[src/rtl/i2s_frame_ctrl.sv]
// rtl/i2s_frame_ctrl.sv - I2S master frame controller with Tx prefetch and Rx word assembly
// Optional feature macro: I2S_ERR_FLAGS_EN enables the sticky tx_underrun/rx_overrun flags.
module i2s_frame_ctrl (
  input  logic        pclk,
  input  logic        preset,
  input  logic        ctrl_en,
  input  logic [7:0]  clk_div,
  input  logic [1:0]  word_len,
  input  logic        tx_en,
  input  logic        rx_en,
  input  logic        Tx_empty,
  input  logic [31:0] Tx_rdata,
  output logic        Tx_ren,
  input  logic        Rx_full,
  output logic        Rx_wen,
  output logic [31:0] Rx_wdata,
  input  logic        sd_in,
  output logic        sck,
  output logic        ws,
  output logic        sd_out,
  output logic        busy,
  input  logic        clr_err,
  output logic        tx_underrun,
  output logic        rx_overrun
);

  typedef enum logic [1:0] {S_IDLE, S_PREFETCH, S_RUN, S_DRAIN} state_t;

  state_t      state_q, state_d;
  logic [7:0]  div_cfg_q, div_cfg_d;
  logic [1:0]  wl_cfg_q, wl_cfg_d;
  logic [7:0]  div_cnt_q, div_cnt_d;
  logic        pf_cnt_q, pf_cnt_d;
  logic [4:0]  bit_cnt_q, bit_cnt_d;
  logic        slot_q, slot_d;
  logic        sck_q, sck_d;
  logic        ws_q, ws_d;
  logic        sd_out_q, sd_out_d;
  logic [31:0] tx_sr_q, tx_sr_d;
  logic [30:0] rx_sr_q, rx_sr_d;
  logic [31:0] pf_q, pf_d;
  logic        pf_valid_q, pf_valid_d;
  logic        pend_q, pend_d;
  logic        tx_ren_q, tx_ren_d;
  logic        rx_wen_q, rx_wen_d;
  logic [31:0] rx_wdata_q, rx_wdata_d;
  logic        busy_q, busy_d;

  logic        under_evt, over_evt;
  logic        slot_start;
  logic [31:0] load_word, aligned;
  logic [4:0]  shamt, last_bit;
  logic [31:0] word_mask;
  logic        tick;

  // slot width N encoded as a left shift of 32-N; the MSB of an N-bit word lands at bit 31
  assign shamt     = {~wl_cfg_q, 3'b000};
  assign last_bit  = 5'd31 - shamt;
  assign word_mask = 32'hFFFF_FFFF >> shamt;
  assign tick      = (div_cnt_q == div_cfg_q);

  // next-state logic for the frame FSM, bit clock, shifters and FIFO strobes
  always_comb begin
    state_d    = state_q;
    div_cfg_d  = div_cfg_q;
    wl_cfg_d   = wl_cfg_q;
    div_cnt_d  = div_cnt_q;
    pf_cnt_d   = pf_cnt_q;
    bit_cnt_d  = bit_cnt_q;
    slot_d     = slot_q;
    sck_d      = sck_q;
    ws_d       = ws_q;
    sd_out_d   = sd_out_q;
    tx_sr_d    = tx_sr_q;
    rx_sr_d    = rx_sr_q;
    pf_d       = pf_q;
    pf_valid_d = pf_valid_q;
    tx_ren_d   = 1'b0;
    rx_wen_d   = 1'b0;
    rx_wdata_d = rx_wdata_q;
    under_evt  = 1'b0;
    over_evt   = 1'b0;
    slot_start = 1'b0;
    load_word  = 32'd0;
    aligned    = 32'd0;
    // FIFO read data is valid the cycle after the strobe
    pend_d     = tx_ren_q;

    if (pend_q) begin
      pf_d       = Tx_rdata;
      pf_valid_d = 1'b1;
    end

    case (state_q)
      S_IDLE: begin
        div_cfg_d = clk_div;
        wl_cfg_d  = word_len;
        div_cnt_d = 8'd0;
        pf_cnt_d  = 1'b0;
        bit_cnt_d = 5'd0;
        slot_d    = 1'b0;
        sck_d     = 1'b0;
        ws_d      = 1'b0;
        sd_out_d  = 1'b0;
        tx_sr_d   = 32'd0;
        if (ctrl_en) begin
          state_d  = S_PREFETCH;
          // strobe is visible during the first PREFETCH cycle
          tx_ren_d = tx_en && !Tx_empty;
        end
      end
      S_PREFETCH: begin
        pf_cnt_d = 1'b1;
        if (pf_cnt_q) begin
          // entering RUN acts as the first slot boundary: left MSB goes out with sck low
          state_d    = S_RUN;
          slot_start = 1'b1;
        end
      end
      default: begin
        if (state_q == S_RUN && !ctrl_en) state_d = S_DRAIN;
        if (state_q == S_DRAIN && ctrl_en) state_d = S_RUN;
        if (tick) begin
          div_cnt_d = 8'd0;
          sck_d     = ~sck_q;
          if (!sck_q) begin
            // rising edge: sample, and hand off the word when its LSB arrives
            rx_sr_d = {rx_sr_q[29:0], sd_in};
            if (bit_cnt_q == last_bit && rx_en) begin
              if (Rx_full) begin
                over_evt = 1'b1;
              end else begin
                rx_wen_d   = 1'b1;
                rx_wdata_d = {rx_sr_q, sd_in} & word_mask;
              end
            end
          end else begin
            // falling edge: advance to the next bit or the next slot
            if (bit_cnt_q == last_bit) begin
              if (slot_q && !ctrl_en) begin
                state_d   = S_IDLE;
                bit_cnt_d = 5'd0;
                slot_d    = 1'b0;
                ws_d      = 1'b0;
                sd_out_d  = 1'b0;
                tx_sr_d   = 32'd0;
              end else begin
                slot_start = 1'b1;
                slot_d     = ~slot_q;
                bit_cnt_d  = 5'd0;
              end
            end else begin
              bit_cnt_d = bit_cnt_q + 5'd1;
              sd_out_d  = tx_sr_q[31];
              tx_sr_d   = tx_sr_q << 1;
              // ws flips while the LSB is on the wire, one period ahead of the next MSB
              if (bit_cnt_q + 5'd1 == last_bit) ws_d = ~slot_q;
            end
          end
        end else begin
          div_cnt_d = div_cnt_q + 8'd1;
        end
      end
    endcase

    if (slot_start) begin
      // the word fetched at a right-slot start would belong to a frame that drain never runs
      tx_ren_d = tx_en && !Tx_empty && !(state_d == S_DRAIN && slot_d);
      if (tx_en) begin
        if (pend_q) begin
          load_word = Tx_rdata;
        end else if (pf_valid_q) begin
          load_word = pf_q;
        end else begin
          under_evt = 1'b1;
        end
      end
      aligned    = load_word << shamt;
      sd_out_d   = aligned[31];
      tx_sr_d    = aligned << 1;
      pf_valid_d = 1'b0;
    end

    busy_d = (state_d != S_IDLE);
  end

  // state registers with synchronous active-low reset
  always_ff @(posedge pclk) begin
    if (!preset) begin
      state_q    <= S_IDLE;
      div_cfg_q  <= 8'd0;
      wl_cfg_q   <= 2'd0;
      div_cnt_q  <= 8'd0;
      pf_cnt_q   <= 1'b0;
      bit_cnt_q  <= 5'd0;
      slot_q     <= 1'b0;
      sck_q      <= 1'b0;
      ws_q       <= 1'b0;
      sd_out_q   <= 1'b0;
      tx_sr_q    <= 32'd0;
      rx_sr_q    <= 31'd0;
      pf_q       <= 32'd0;
      pf_valid_q <= 1'b0;
      pend_q     <= 1'b0;
      tx_ren_q   <= 1'b0;
      rx_wen_q   <= 1'b0;
      rx_wdata_q <= 32'd0;
      busy_q     <= 1'b0;
    end else begin
      state_q    <= state_d;
      div_cfg_q  <= div_cfg_d;
      wl_cfg_q   <= wl_cfg_d;
      div_cnt_q  <= div_cnt_d;
      pf_cnt_q   <= pf_cnt_d;
      bit_cnt_q  <= bit_cnt_d;
      slot_q     <= slot_d;
      sck_q      <= sck_d;
      ws_q       <= ws_d;
      sd_out_q   <= sd_out_d;
      tx_sr_q    <= tx_sr_d;
      rx_sr_q    <= rx_sr_d;
      pf_q       <= pf_d;
      pf_valid_q <= pf_valid_d;
      pend_q     <= pend_d;
      tx_ren_q   <= tx_ren_d;
      rx_wen_q   <= rx_wen_d;
      rx_wdata_q <= rx_wdata_d;
      busy_q     <= busy_d;
    end
  end

  assign Tx_ren   = tx_ren_q;
  assign Rx_wen   = rx_wen_q;
  assign Rx_wdata = rx_wdata_q;
  assign sck      = sck_q;
  assign ws       = ws_q;
  assign sd_out   = sd_out_q;
  assign busy     = busy_q;

`ifdef I2S_ERR_FLAGS_EN
  logic under_q, under_d, over_q, over_d;

  // sticky error flags; a new event in the same cycle as clr_err keeps the flag set
  always_comb begin
    under_d = under_evt ? 1'b1 : (clr_err ? 1'b0 : under_q);
    over_d  = over_evt  ? 1'b1 : (clr_err ? 1'b0 : over_q);
  end

  // error flag registers
  always_ff @(posedge pclk) begin
    if (!preset) begin
      under_q <= 1'b0;
      over_q  <= 1'b0;
    end else begin
      under_q <= under_d;
      over_q  <= over_d;
    end
  end

  assign tx_underrun = under_q;
  assign rx_overrun  = over_q;
`else
  logic unused_err;
  assign unused_err  = &{1'b0, clr_err, under_evt, over_evt};
  assign tx_underrun = 1'b0;
  assign rx_overrun  = 1'b0;
`endif

endmodule
[config.mk]
export PLATFORM = asap7
export DESIGN_NAME = i2s_frame_ctrl
export DESIGN_NICKNAME = d
export VERILOG_FILES = /design/src/rtl/i2s_frame_ctrl.sv
export SDC_FILE = /design/constraint.sdc
export NUM_CORES = 1
export LEC_CHECK = 0
export BUFFER_PORTS_ARGS = -buffer_cell BUFx4_ASAP7_75t_R
export CORE_MARGIN = 1
export CORE_UTILIZATION = 35
export CORNER = BC
export CTS_BUF_LIST = BUFx16f_ASAP7_75t_R
export DETAILED_ROUTE_END_ITERATION = 8
export GPL_TIMING_DRIVEN = 0
export HOLD_SLACK_MARGIN = 5.0
export PLACE_DENSITY = 0.52
export SETUP_SLACK_MARGIN = 5.0
export SYNTH_ARGS = -nofsm -noshare
export SYNTH_HDL_FRONTEND = slang
export SYNTH_SLANG_ARGS = --single-unit
[constraint.sdc]
# times in ps, capacitances in fF
create_clock -name pclk -period 280 [get_ports pclk]
set_clock_uncertainty 15 [all_clocks]
set_input_delay 0 -clock pclk [delete_from_list [all_inputs] [get_ports pclk]]
set_output_delay 0 -clock pclk [all_outputs]
set_load 2 [all_outputs]
==> impl_metrics.yaml <==
global_routing:
  globalRouteTotalUtil: 0.0818
  global_route_wire_length_before_repair_um: 4210
  grt-ovfl-total: 0
  pin_count_of_the_biggest_net_entering_global_routing: 17
  first_global_vias: 8316
critical_path:
  regToRegSetupSlack_ps: 11
  worstSetupStartpointType: "flip-flop"
  worstSetupStartpoint: "div_cnt_q[5]"
  worst_setup_end_kind: "flip-flop"
  timing.critical_path.arrival_ps: 294
  crit-reg2reg-launch: "div_cnt_q[5]"
  cp_max_fo: 10
  crit_type: "flip-flop to flip-flop"
  critPathRequiredTime_ps: 306
timing:
  finalCritPeriodShare: 0.959
  fmax_mhz: 3720
  finalHoldViolations: 0
  final_period_minus_worst_setup_slack_ps: 269
  fin_tns_setup_ps: 0
  report.final.slew_viol_count: 0
  slew_at_the_pin_closest_to_its_max_slew_limit_ps: 76.6
  finalSetupViolCount: 0
  maxSlewHeadroom: 0.760
  grt_setup_unrepaired: "no"
die:
  floorplan.initialDensity: 0.354
  floorplan.io_pins: 91
  dieHeight_um: 20.0
  fp.coreArea_um2: 320
  floorplan.rows: 66
  design.die.area_um2: 401
  chipWidth_um: 20.0
power:
  design_power_total_mw: 2.45
  power_per_cell_area_mw_per_mm2: 16700
  ir_worst_vdd_mv: 8.60
  static-leakage-power_nw: 102
  power_frac_comb: 0.146
  clk_network_pwr_share: 0.460
  cellInternalPower_mw: 1.81
  netSwitchingFraction: 0.263
  p_switching_mw: 0.646
  seq_power_share: 0.394
detailed_routing:
  dr.first_iter.drc_count: 183
  avgRoutedWirePerCell_um: 2.03
  drc_errors: 0
  vias: 8805
  dr_wl_m4_um: 161
  route.antenna.remaining_nets: 0
  drt_first_pass_iters: 4
  routed_wirelength_um: 2670
  route.layer.m2.wl_um: 1150
  detailroute.wirelength.m3_um: 1280
  routed_via_density: 6.69
clock_tree:
  cts_inserted_buffers: 17
  htreeDepth: 4
  clock_tree_from_tritoncts: "built"
  path_clk_slew_ps: 14
  post-cts-setup-buffer-count: 0
  clkLatencyLatePin_ps: 50
  cts_sinks: 161
  cts_root_buffer: "BUFx16f_ASAP7_75t_R"
  cts.path.max_buffers: 2
run:
  drv.max_cap_violation_count: 0
cells_and_area:
  share_of_final_layout_standard_cells_stronger_than_drive_strength_1: 0.520
  final_net_count: 1223
  stdcell_count: 1316
  layout_overhead_on_the_synthesized_area_pct: 29.7
  antennaDiodeCount: 0
status:
  run_status: "completed"
logic_synthesis:
  post_synth_num_cell_types: 34
  syn_area_per_cell_um2: 0.127
  synthesis.instances: 894
  synth-main-ff-cell: "DFFHQNx1_ASAP7_75t_R"
  ys.warnings.count: 1
  synth.cell_area_um2: 114
  ys_async_sr_fraction: 0
  yosysSeqAreaShare: 0.413
  ys_seq_elements: 161
place:
  final_weighted_congestion_of_routability_driven_global_placement: 0.556
  hpwl_reported_at_the_end_of_detailed_placement_um: 1910
  numPortBuffers: 86
  place_inst: 1113
worst_hold_path:
  holdCritPathClass: "input port to flip-flop"
  holdCritStartpoint: "Tx_rdata[2]"
==> synth_stat cells (all sizes together) (15+ instances only) <==
cell / count / area (µm²)
INV: 116 / 5.10
AO32: 28 / 3.27
NAND2: 98 / 8.63
OA211: 80 / 9.33
OR2: 41 / 3.59
AND2: 60 / 5.25
BUF: 64 / 5.03
AND3: 66 / 5.93
DFFHQN: 161 / 46.9
AO21: 30 / 2.62
OR3: 15 / 1.31
AO221: 17 / 2.48
OA21: 51 / 5.21
==> cell type report <==
cell class / count / area [µm²]
Clock inverter: 11 / 2.10
Buffer: 64 / 5.03
Sequential cell: 161 / 47.0
Timing Repair Buffer: 258 / 21.3
Tap cell: 132 / 3.85
Tie cell: 2 / 0.0875
Clock buffer: 20 / 6.42
Fill cell: 1688 / 173
Inverter: 116 / 5.10
Multi-Input combinational cell: 552 / 56.5
==> timing repair <==
action,CTS,global route
hold endpoints to repair,93,0
gates resized for setup,0,2
endpoints found under the setup margin,0,1
hold buffers,172,0
==> critical path: stages (launching register included) <==
cell                  delay, ps
DFFHQNx1_ASAP7_75t_R         52
XNOR2x2_ASAP7_75t_R          26
AND4x1_ASAP7_75t_R           37
AND3x2_ASAP7_75t_R           32
OAI21x1_ASAP7_75t_R          26
BUFx3_ASAP7_75t_R            29
AO221x1_ASAP7_75t_R          25
AND3x2_ASAP7_75t_R           14
==> state kept, by name, summed over array words and instances, names as in the netlist, 5 cells and up <==
name       cells
div_cnt_q      8
bit_cnt_q      5
Rx_wdata      32
tx_sr_q       31
pf_q          32
div_cfg_q      8
rx_sr_q       31
==> per-layer routing <==
metal,global-route usage,vias to the layer above
M1,-,3608
M2,0.194,4746
M3,0.160,358
M4,0.0227,91
M5,0.0210,2
M6,0,0
M7,0,-
==> stage by stage <==
stage / hold slack (ps) / util / setup WS [ps] / area [µm²]
after floorplan: -4.29 / - / 36.4 / 114
after global placement: 12.9 / 0.394 / 11.5 / 126
after detailed placement: 12.9 / 0.394 / 12.1 / 126
after CTS: 5.75 / 0.460 / 9.67 / 147
after global routing: 7.20 / 0.460 / 5.87 / 147
final: 8.75 / 0.460 / 11.5 / 147
==> power groups by stage <==
stage | registers, mW | logic [mW] | clock network (mW)
after global routing | 0.967 | 0.376 | 1.17
after detailed placement | 0.991 | 0.307 | 0
after floorplan | 0.988 | 0.244 | 0
after CTS | 0.967 | 0.358 | 1.14
final | 0.966 | 0.359 | 1.13
after global placement | 0.992 | 0.307 | 0
==> path summary, 6_finish.rpt <==
| path | end | cells past startpoint |
|---|---|---|
| setup / recovery | tx_sr_q[22] | 7 |
| hold / removal | pf_q[2] | 6 |
| setup reg to reg | tx_sr_q[22] | 7 |
| hold reg to reg | pend_q | 2 |
==> cells in the final DEF (no fill, tap or decap), types with 3 or more instances in the layout <==
cell type and count:
BUFx4_ASAP7_75t_R 86, BUFx3_ASAP7_75t_R 9, AND5x1_ASAP7_75t_R 3, AO221x1_ASAP7_75t_R 17, DFFHQNx1_ASAP7_75t_R 160, OAI22x1_ASAP7_75t_R 8
AO32x1_ASAP7_75t_R 28, NOR2x1_ASAP7_75t_R 5, AND4x1_ASAP7_75t_R 11, XNOR2x2_ASAP7_75t_R 11, AND2x2_ASAP7_75t_R 60, AOI21x1_ASAP7_75t_R 5
OR2x2_ASAP7_75t_R 41, AND3x1_ASAP7_75t_R 54, OA211x2_ASAP7_75t_R 80, BUFx2_ASAP7_75t_R 223, OR3x1_ASAP7_75t_R 15, XOR2x2_ASAP7_75t_R 3
AND3x2_ASAP7_75t_R 12, INVx6_ASAP7_75t_R 3, AO21x1_ASAP7_75t_R 30, OA21x2_ASAP7_75t_R 51, OAI21x1_ASAP7_75t_R 6, NAND2x1_ASAP7_75t_R 97
BUFx16f_ASAP7_75t_R 20, INVx1_ASAP7_75t_R 115, AOI211x1_ASAP7_75t_R 7
==> kinds of logic after synthesis <==
logic type | synth area share
and+or+nand+nor | 0.238
AOI/OAI and AO/OA | 0.238
other | 0.000385
DFF | 0.413
buffers and inverters | 0.0892
xor gates and xnor gates | 0.0213
(Power assumes the default switching activity.)
